$ cat src/rtl/regfile_write_arbiter.sv
// Round-robin arbiter sharing the register-file write port among R writeback sources, with forwarding hits.
// Grant is combinational and the write port is registered one cycle later; the register file never backpressures.
module regfile_write_arbiter #(
  parameter int B  = 32,
  parameter int N  = 5,
  parameter int R  = 2,
  parameter int CW = 16
) (
  input  logic           clk,
  input  logic           rst_n,
  input  logic [R-1:0]   req_valid,
  input  logic [R*N-1:0] req_addr,
  input  logic [R*B-1:0] req_data,
  output logic [R-1:0]   req_ready,
  output logic [N-1:0]   w_addr,
  output logic [B-1:0]   w_data,
  output logic           write_en,
  input  logic [N-1:0]   r_addr1,
  input  logic [N-1:0]   r_addr2,
  output logic           fwd_hit1,
  output logic           fwd_hit2,
  output logic [B-1:0]   fwd_data,
  output logic [CW-1:0]  stall_cnt
);

  localparam int PW = (R > 1) ? $clog2(R) : 1;

  logic [PW-1:0] ptr;
  logic [PW-1:0] winner;
  logic [PW-1:0] ptr_nxt;
  logic [R-1:0]  grant;
  logic          accept;
  logic          stalled;
  logic [N-1:0]  sel_addr;
  logic [B-1:0]  sel_data;

  // Scan from the farthest offset down so the nearest valid index to ptr wins.
  always_comb begin
    grant  = '0;
    winner = '0;
    for (int k = R - 1; k >= 0; k--) begin
      if (req_valid[(int'(ptr) + k) % R]) begin
        winner = PW'((int'(ptr) + k) % R);
      end
    end
    if (|req_valid) begin
      grant[winner] = 1'b1;
    end
  end

  assign req_ready = rst_n ? grant : '0;
  assign accept    = |(req_valid & req_ready);
  assign stalled   = |(req_valid & ~req_ready);
  assign sel_addr  = req_addr[int'(winner) * N +: N];
  assign sel_data  = req_data[int'(winner) * B +: B];
  assign ptr_nxt   = PW'((int'(winner) + 1) % R);

  always_ff @(posedge clk or negedge rst_n) begin
    if (!rst_n) begin
      ptr       <= '0;
      w_addr    <= '0;
      w_data    <= '0;
      write_en  <= 1'b0;
      stall_cnt <= '0;
    end else begin
      if (accept) begin
        w_addr   <= sel_addr;
        w_data   <= sel_data;
        // Register 0 is hardwired: the write is taken but never enabled.
        write_en <= (sel_addr != '0);
        ptr      <= ptr_nxt;
      end else begin
        write_en <= 1'b0;
      end
      if (stalled && (stall_cnt != '1)) begin
        stall_cnt <= stall_cnt + CW'(1);
      end
    end
  end

  assign fwd_hit1 = write_en && (w_addr == r_addr1);
  assign fwd_hit2 = write_en && (w_addr == r_addr2);
  assign fwd_data = w_data;

endmodule

$ cat config.mk
export PLATFORM = asap7
export DESIGN_NAME = regfile_write_arbiter
export DESIGN_NICKNAME = d
export VERILOG_FILES = /design/src/rtl/regfile_write_arbiter.sv
export SDC_FILE = /design/constraint.sdc
export NUM_CORES = 1
export LEC_CHECK = 0
export BUFFER_PORTS_ARGS = -buffer_cell BUFx2_ASAP7_75t_R
export CORE_MARGIN = 1.5
export CORE_UTILIZATION = 53
export CORNER = BC
export DETAILED_ROUTE_END_ITERATION = 6
export PLACE_DENSITY = 0.88
export SLEW_MARGIN = 30
export SYNTH_ARGS = -nofsm -noshare
export SYNTH_HDL_FRONTEND = slang
export SYNTH_SLANG_ARGS = --single-unit
$ cat constraint.sdc
# times in ps, capacitances in fF
create_clock -name clk -period 470 [get_ports clk]
set_clock_uncertainty 5 [all_clocks]
set_input_delay 94 -clock clk [delete_from_list [all_inputs] [get_ports clk]]
set_output_delay 94 -clock clk [all_outputs]
set_load 5 [all_outputs]
==> impl_results.md, run 1 <==
* Max-Slew Margin vs Limit at 27.7%
* Final #Nets at a little under 700
* Area share of fa/ha/maj cells after synthesis at 0.519%
* Simple-gate area share of the yosys netlist at a little over a fifth
* Placed Area at around 64 µm²
* Tightest Pin Transition at ~230 ps
* Placed Cells incl. Taps at between 600 and 700
* Worst IR Drop VDD at around 2.8 mV
* Vias in the first global route at about 4000
* Worst EP required at 371 ps
* Fin area at about 65 µm²
* Crit share post-route at approximately 73%
* Fin crit period at roughly 340 ps
* CP Capture Type: output pin
* Leakage at 34.6 nW
* Post-CTS setup buffers at 0
* CTS root buffer: BUFx2
* Fmax at between 2000 and 3000 MHz
* Post-Syn Area at roughly 50 µm²
* Total power at around 0.00066 W
* CTS tree: built
* Seq/Total Area, Yosys at about two fifths
* Outcome: completed
* Grt total ovfl at 0
* Area leader, netlist: DFFASRHQNx1
* Layout Cells excl Fill at around 660
* WHS Path Cells at 1
* Pwr per Cell Area at about 10000 mW/mm²
* Area grow syn2layout at 28.6%
* CTS Buffer Depth at 2
* Final ANT Viol Nets at 0
* Top-count cell post-synth: INVx1
* Reg clk slew, reported paths at approximately 36 ps
* Syn Inst Count at between 300 and 400
* Post-synth top cells: INVx1 (60), DFFASRHQNx1 (55), BUFx2 (54)
* Fraction of synthesized cell area in xor and xnor cells at under 10%
* DR WL/cell at ~2.0 µm
* Top cells by area, synth: DFFASRHQNx1 (41%), OA21x2 (8.5%), BUFx2 (7.8%), AND3x1 (7.1%), AO21x1 (6.8%)
* Main combinational cell family by area after synthesis: simple AND/OR/NAND/NOR gates
* Hold Path Class: reg2reg
* Overall routed net length at 1300 µm
* Iter 0 DRT Violations at 120
* Core Region at 91.9 µm²
* Yosys reg bits at 55
* Critical Path Start Type: primary input
* Share of layout cells above drive strength 1 at between 40% and 50%
* Total of max-cap violations at 0
* First-pass DRT Iterations at 3
* Hold buffer count at CTS at 0
* Port-buffer cells at ~180
* Synth Flop Type: DFFASRHQNx1
* Worst setup path class: in2out
* ANT cells at 0
* Mean Syn Cell Area at 0.127 µm²
* Post-Route Setup TNS at 0 ps
* PnR worst setup slack at ~130 ps
* Via count at about 4200
* H-tree depth at 2
* Starting Density at between 50% and 60%
* Reg2reg path depth at 4
* Unique masters post-synth at 29
* Post-synthesis compound-gate area fraction at between 15 and 20%
* Die Span Y at between 10 and 15 µm
* Die width at between 10 and 15 µm
* Worst Path Max Fanout at 26
* Largest net degree at the start of global routing at 77
* Ys async rst share at 100%
* Slew Limit Fails at 0
* Sink count of the clock tree at 55
* FP Rows at 35
* Share of the synthesized area in the top cell type at between 40 and 50%
* Via/cell ratio at 6.39
* DRC viols at 0
* Ports at 178
* Synthesis Warnings at 1
* Dpl hpwl at 1040 µm
* Final hold vios at 0
* CTS Buf Count at 5
* GPL Wtd Cong at approximately 0.58
* First-pass GRT wire length at 2010 µm
* Worst slack at placement at 130 ps
* Worst-Skew Late Latency at ~43 ps
* RSZ-0062 raised after global routing: false
* Die area at about 160 µm²
* Final setup fails at 0
* Total track usage at under 10%
* Resized Gates After CTS at 0
* Worst EP arrival at 242 ps
[registers in the layout (all words and copies together), names as in the netlist]
register,cells
fwd_data,32
ptr,1
w_addr,5
stall_cnt,16
write_en,1
[cells by family after synthesis]
| family | Yosys count |
|---|---|
| AO/OA/AOI/OAI | 93 |
| XOR/XNOR | 17 |
| adder cells (fa/ha/maj) | 2 |
| buffers and inverters | 116 |
| flip-flops | 55 |
| other | 1 |
| AND/OR/NAND/NOR | 114 |
[layout by cell type, fill, tap and decap left out]
master	Yosys	layout
NAND2x1	38	38
TIEHIx1	1	55
AND2x2	2	2
OA21x2	42	42
AOI21x1	6	6
NOR3x1	1	1
AND3x1	41	41
NOR2x1	7	7
INVx3	0	1
OAI21x1	1	1
BUFx2	54	182
MAJx2	2	2
AO21x2	0	1
INVx1	60	60
BUFx3	1	5
OR4x1	3	3
BUFx8	0	1
OR5x1	5	5
XNOR2x1	8	8
AND4x1	2	2
OR3x1	5	5
XOR2x2	9	9
OR4x2	3	3
DFFASRHQNx1	55	55
OR2x2	1	1
AND4x2	3	3
OA211x2	2	2
AOI22x1	2	2
AND5x1	3	3
AO21x1	39	38
AOI211x1	1	1
BUFx12	0	1
[path summary, 6_finish.rpt]
kind | start | end | slack [ps]
min in group asynchronous | rst_n | stall_cnt[9] | 76
worst max register to register | stall_cnt[5] | stall_cnt[2] | 245
worst min-delay path | stall_cnt[15] | stall_cnt[15] | 37
worst min register to register | stall_cnt[15] | stall_cnt[15] | 37
max in group asynchronous | rst_n | fwd_data[19] | 346
worst max-delay path | req_valid[0] | req_ready[1] | 129
[per-stage QoR]
step	hold WS, ps	utilization (%)
after floorplan	34.0	-
after global placement	36.1	69.8
after detailed placement	36.8	69.8
after CTS	36.7	70.7
after global routing	38.4	70.7
final	37.2	70.7
[metal layers]
metal / wire length (µm) / track usage, %
M2: 452 / 21.0
M3: 581 / 18.1
M4: 157 / 3.22
M5: 105 / 4.28
M6: 0 / 0
M7: 0 / 0
[where the power goes]
part           internal, W  switching (W)  leakage, nW
sequential        0.000204      0.0000432         6.75
clock            0.0000401      0.0000553        0.647
combinational     0.000137       0.000180         27.2
[worst max-delay path: stages]
cell and delay [ps]:
BUFx2 15, NAND2x1 36, BUFx3 41, AND3x1 27, BUFx2 22
[cell type report]
| class | count | area, µm² |
|---|---|---|
| Multi-Input combinational cell | 226 | 22.9 |
| Inverter | 60 | 2.62 |
| Fill cell | 504 | 26.9 |
| Clock inverter | 1 | 0.0729 |
| Sequential cell | 55 | 20.8 |
| Tie cell | 55 | 2.41 |
| Timing Repair Buffer | 182 | 13.3 |
| Tap cell | 70 | 2.04 |
| Clock buffer | 7 | 0.773 |
No activity file was read; power rests on OpenSTA's default activity.
==> run 2: changes to the inputs <==
Settings changed: ABC_AREA set to 1, CORE_UTILIZATION 53 to 45, PLACE_DENSITY 0.88 to 0.79.
Clock period 470 ps to 275 ps, I/O delays scaled along.
==> impl_results.md, run 2 <==
* Outcome: completed
* RSZ-0062 raised after global routing: false
* Total of max-cap violations at 0 (unchanged)
* M4 wire length at 164 µm (+4.5%)
* Most frequent cells in the layout: BUFx2 (178), INVx1 (96), DFFASRHQNx1 (55), TIEHIx1 (55), NOR2x1 (50)
* Largest net degree at the start of global routing at 56 (-27%)
* Port-buffer cells at 177 (unchanged)
* Final setup fails at 0 (unchanged)
* Reg clk slew, reported paths at 21 ps (-15 ps)
* Worst IR Drop VDD at 6.84 mV (+150%)
* CP Capture Type: output pin
* Top-count cell post-synth: INVx1
* Min-Delay Startpoint: req_data[36]
* CTS tree: built
* Sw Share at 43.0% (+0.79 points)
* Die area at 194 µm² (+19%)
* DR WL/cell at 1.87 µm (-5.3%)
* Max-Slew Margin vs Limit at 62.7% (+35 points)
* Total track usage at 8.07% (-1.4 points)
* Worst Path Max Fanout at 3 (-88%)
* CTS root buffer: BUFx4
* Share of the synthesized area in the top cell type at 38.7% (-2.5 points)
* M2 wire length at 498 µm (+10%)
* Fin crit period at between 200 and 250 ps
* Overall routed net length at 1330 µm (+2.5%)
* P_int at 0.000585 W (+53%)
* Starting Density at 45.7% (-9.3 points)
* Seq pwr share at 34.3% (-3.1 points)
* Fmax at slightly above 4000 MHz
* Placed Area at 68.8 µm² (+7.3%)
* Commonest non-fill, non-tap cell in the layout: BUFx2
* Synthesis Warnings at 1 (unchanged)
* Critical R2R Launch: stall_cnt[0]
* Final hold vios at 0 (unchanged)
* Post-synth top cells: INVx1 (96), DFFASRHQNx1 (55), NOR2x1 (50)
* Worst setup path class: reg2out
* Area grow syn2layout at 29.5%
* Fin area at 69.7 µm² (+7.3%)
* FP Rows at 40 (+14%)
* Post-Route Setup TNS at 0 ps (unchanged)
* Comb power frac at 48.9% (+0.8 points)
* M2 GRT Util at 17.9% (-3.0 points)
* Worst EP arrival at 186 ps (-57 ps)
* GPL Wtd Cong at 0.528 (-8.5%)
* Final #Nets at 717 (+6.5%)
* Area leader, netlist: DFFASRHQNx1
* Seq/Total Area, Yosys at 38.7% (-2.5 points)
* GR M4 Demand/Resource at 3.39% (+0.18 points)
* Sink count of the clock tree at 55 (unchanged)
* Sw Pwr at 0.000441 W (+58%)
* Critical Path Start Type: flip-flop
* ANT cells at 0 (unchanged)
* Slew Limit Fails at 0 (unchanged)
* Syn Inst Count at 431 (+8.3%)
* WL M3 at 570 µm (-1.9%)
* Resized Gates After CTS at 0 (unchanged)
* Power share of the clock group at 16.8% (+2.3 points)
* Largest register FFs at 32 (unchanged)
* Crit. Startpoint: w_addr[4]
* Hold buffer count at CTS at 0 (unchanged)
* Total power at 0.00103 W (+55%)
* Worst-Skew Late Latency at 45 ps (about the same)
* Via/cell ratio at 5.98 (-6.4%)
* Share of layout cells above drive strength 1 at 37.3% (-6.2 points)
* Mean Syn Cell Area at 0.125 µm² (-1.6%)
* Hold Path Class: in2reg
* Dpl hpwl at 1070 µm (+2.7%)
* Ports at 178 (unchanged)
* Unique masters post-synth at 28 (-3.4%)
* CTS Buffer Depth at 2 (unchanged)
* DRC viols at 0 (unchanged)
* Gr busiest metal: M2
* Grt total ovfl at 0 (unchanged)
* Top cells by area, synth: DFFASRHQNx1 (39%), OAI22x1 (8.7%), NOR2x1 (8.1%), INVx1 (7.8%), AO21x1 (7.1%)
* Final ANT Viol Nets at 0 (unchanged)
* Via count at 4246 (+1.3%)
* First-pass GRT wire length at 2050 µm (+1.6%)
* CTS Buf Count at 5 (unchanged)
* Post-CTS setup buffers at 0 (unchanged)
* Die width at 13.9 µm (+9.2%)
* Post-Syn Area at 53.9 µm² (+6.6%)
* M3 Track Usage GR at 15.0% (-3.1 points)
* Synth Flop Type: DFFASRHQNx1
* First-pass DRT Iterations at 4 (+1)
* Core Region at 118 µm² (+28%)
* Vias in the first global route at 4040 (+0.67%)
* Pwr per Cell Area at 14700 mW/mm² (+45%)
* Ys async rst share at 100% (unchanged)
* Iter 0 DRT Violations at 76 (-37%)
* Yosys reg bits at 55 (unchanged)
* Leakage at 31.9 nW (-7.7%)
* Die Span Y at 13.9 µm (+9.2%)
* Tightest Pin Transition at 119 ps (-112 ps)
* Crit share post-route at 89.3%
* H-tree depth at 2 (unchanged)
* Worst EP required at 215 ps (-156 ps)
==> run 2: cell count changes in the layout (fill, tap and decap cells not counted), sizes merged, moves of 6 or more <==
cell,delta
AND3,-39
XNOR2,-8
NOR2,+46
OR4,-6
OAI22,+32
NAND3,+6
OA21,-38
XOR2,+9
INV,+39
==> run 2: critical path, cell delays in order, from the launching register on <==
cell and delay [ps]:
DFFASRHQNx1 52, XOR2x2 28, OA21x2 15, AND5x1 25, BUFx2 20
==> run 2: path summary, 6_finish.rpt <==
path / slack [ps] / endpoint / cells after the start
worst min-delay path: 16 / fwd_data[4] / 3
worst min register to register: 34 / fwd_data[17] / 1
max in group asynchronous: 202 / stall_cnt[15] / 2
min in group asynchronous: 40 / fwd_data[6] / 2
worst max register to register: 45 / stall_cnt[0] / 6
worst max-delay path: 29 / fwd_hit2 / 4
==> run 2: cells by family after synthesis <==
logic type      synth area share, %
compound gates                 20.0
flops                          38.7
buf+inv                        15.2
other cells                  0.0812
xor+xnor                       5.36
simple gates                   20.6
==> run 2: cell type report <==
type                       instances  area [µm²]
fill                             592        48.1
multi-input combinational        226        24.8
sequential                        55        20.8
timing repair buffer             186        13.9
inverter                         100        4.56
tie                               55        2.41
tap                               80        2.33
clock buffer                       8       0.933
==> run 2: routing by layer <==
| metal | vias up | share of wire (%) |
|---|---|---|
| M1 | 1633 | - |
| M2 | 2204 | 37 |
| M3 | 321 | 43 |
| M4 | 88 | 12 |
| M5 | 0 | 7.3 |
| M6 | 0 | 0 |
| M7 | - | 0 |
==> run 2: power by group through the flow <==
stage | Combinational (W) | Clock, W | Sequential [W]
floorplan | 0.000387 | 0 | 0.000353
global placement | 0.000502 | 0 | 0.000357
detailed placement | 0.000505 | 0 | 0.000359
CTS | 0.000506 | 0.000177 | 0.000352
global route | 0.000523 | 0.000185 | 0.000355
finish | 0.000502 | 0.000172 | 0.000352
==> run 2: stage by stage <==
stage	worst slack, ps	utilization, %	instances	hold WS, ps
after CTS	28.3	59.2	710	15.4
after global placement	48.7	58.4	702	33.7
final	29.4	59.2	710	16.0
after global routing	23.4	59.2	710	13.3
after detailed placement	44.9	58.4	702	34.0
after floorplan	60.4	-	485	32.9
==> run 3: changes to the inputs <==
Settings changed: ABC_AREA 1 to unset, CAP_MARGIN set to 15, CORE_UTILIZATION 45 to 44, PLACE_DENSITY 0.79 to 0.78.
==> impl_results.md, run 3 (synthesis results as in run 1) <==
* Sink count of the clock tree at 55 (unchanged)
* Fmax at 3910 MHz (-4.1%)
* First-pass DRT Iterations at 3 (-1)
* Outcome: completed
* Worst IR Drop VDD at 5.94 mV (-13%)
* Hold Path Class: in2async
* Final hold vios at 0 (unchanged)
* Worst-Skew Late Latency at 44 ps (about the same)
* Die Span Y at 13.7 µm (-1.6%)
* Post-Route Setup TNS at 0 ps (unchanged)
* Final setup fails at 0 (unchanged)
* Most frequent cells in the layout: BUFx2 (177), INVx1 (60), DFFASRHQNx1 (55), TIEHIx1 (55), OA21x2 (42)
* Final #Nets at 677 (-5.6%)
* DRC viols at 0 (unchanged)
* Worst EP required at 215 ps (about the same)
* CP Capture Type: output pin
* Reg clk slew, reported paths at 22 ps (about the same)
* Core Region at 113 µm² (-4.4%)
* Starting Density at 44.9% (-0.83 points)
* Worst setup path class: reg2out
* Share of layout cells above drive strength 1 at 43.8% (+6.5 points)
* Vias in the first global route at 3942 (-2.4%)
* Total track usage at 8.18% (+0.11 points)
* Iter 0 DRT Violations at 67 (-12%)
* GR M4 Demand/Resource at 3.61% (+0.21 points)
* Resized Gates After CTS at 0 (unchanged)
* FP Rows at 39 (-2.5%)
* M3 Track Usage GR at 15.7% (+0.61 points)
* Leakage at 35.1 nW (+9.8%)
* Max-Slew Margin vs Limit at 68.6% (+5.9 points)
* Grt total ovfl at 0 (unchanged)
* Fin crit period at 256 ps (+10.4 ps)
* Area grow syn2layout at 30.0%
* M2 GRT Util at 16.2% (-1.7 points)
* H-tree depth at 2 (unchanged)
* Worst EP arrival at 196 ps (+10 ps)
* Dpl hpwl at 1070 µm (-0.50%)
* Hold buffer count at CTS at 0 (unchanged)
* Via count at 4217 (-0.68%)
* CTS tree: built
* ANT cells at 0 (unchanged)
* Core Util, Final at 58.3% (-0.84 points)
* DR WL/cell at 1.95 µm (+4.0%)
* Die area at 188 µm² (-3.2%)
* Slew Limit Fails at 0 (unchanged)
* Pwr per Cell Area at 17400 mW/mm² (+18%)
* Commonest non-fill, non-tap cell in the layout: BUFx2
* CTS Buffer Depth at 2 (unchanged)
* GPL Wtd Cong at 0.556 (+5.3%)
* CTS root buffer: BUFx4
* Tightest Pin Transition at 100 ps (-18.8 ps)
* Crit share post-route at 93.1% (+3.8 points)
* R2r setup slk at 51 ps (+6 ps)
* Gr busiest metal: M2
* CTS Buf Count at 5 (unchanged)
* Overall routed net length at 1300 µm (-2.3%)
* Ports at 178 (unchanged)
* Worst Path Max Fanout at 5 (+2)
* Critical R2R Launch: stall_cnt[5]
* Port-buffer cells at 177 (unchanged)
* Largest net degree at the start of global routing at 77 (+38%)
* Total of max-cap violations at 0 (unchanged)
* Post-CTS setup buffers at 0 (unchanged)
* RSZ-0062 raised after global routing: false
* Crit. Startpoint: w_addr[3]
* Final ANT Viol Nets at 0 (unchanged)
* Die width at 13.7 µm (-1.6%)
* Total power at 0.00114 W (+11%)
* Critical Path Start Type: flip-flop
* Via/cell ratio at 6.32 (+5.7%)
* First-pass GRT wire length at 2050 µm (+0.20%)
* Largest register FFs at 32 (unchanged)
==> run 3: critical path: stages (launching register included) <==
cell,delay (ps)
DFFASRHQNx1,59
XOR2x2,30
AND4x1,24
AND3x1,18
BUFx2,19
==> run 3: area by class of cell <==
cell class	count	area, µm²
clock buffers	7	0.919
fillers	619	46.9
inverters	60	2.62
multi-input cells	226	22.9
flip-flops and latches	55	20.8
well taps	78	2.27
tie cells	55	2.41
repair buffers	186	13.7
==> run 3: metrics by stage <==
step | hold slack [ps] | instances | setup WS, ps | instance area, µm²
after floorplan | 33.1 | 452 | 45.8 | 52.9
after global placement | 36.2 | 660 | 58.1 | 64.8
after detailed placement | 36.9 | 660 | 55.8 | 64.8
after CTS | 1.92 | 667 | 17.5 | 65.7
after global routing | 0.281 | 667 | 12.0 | 65.7
final | 1.71 | 667 | 19.0 | 65.7
==> run 3: power by group <==
part / leakage (nW) / switching [W] / internal (W)
registers: 6.75 / 0.0000752 / 0.000348
logic: 27.5 / 0.000310 / 0.000234
clock network: 0.761 / 0.0000904 / 0.0000848
==> run 3: final timing paths <==
kind,to,depth (start not counted)
max,fwd_hit1,4
min reg2reg,stall_cnt[15],1
min,fwd_data[29],1
max reg2reg,stall_cnt[9],4
max in group asynchronous,w_addr[3],2
min in group clk,fwd_data[12],3
==> run 3: per-layer routing <==
layer  wire, µm  vias to the layer above
M1            -                     1583
M2          426                     2180
M3          606                      325
M4          145                      129
M5          121                        0
M6            0                        0
M7            0                        -
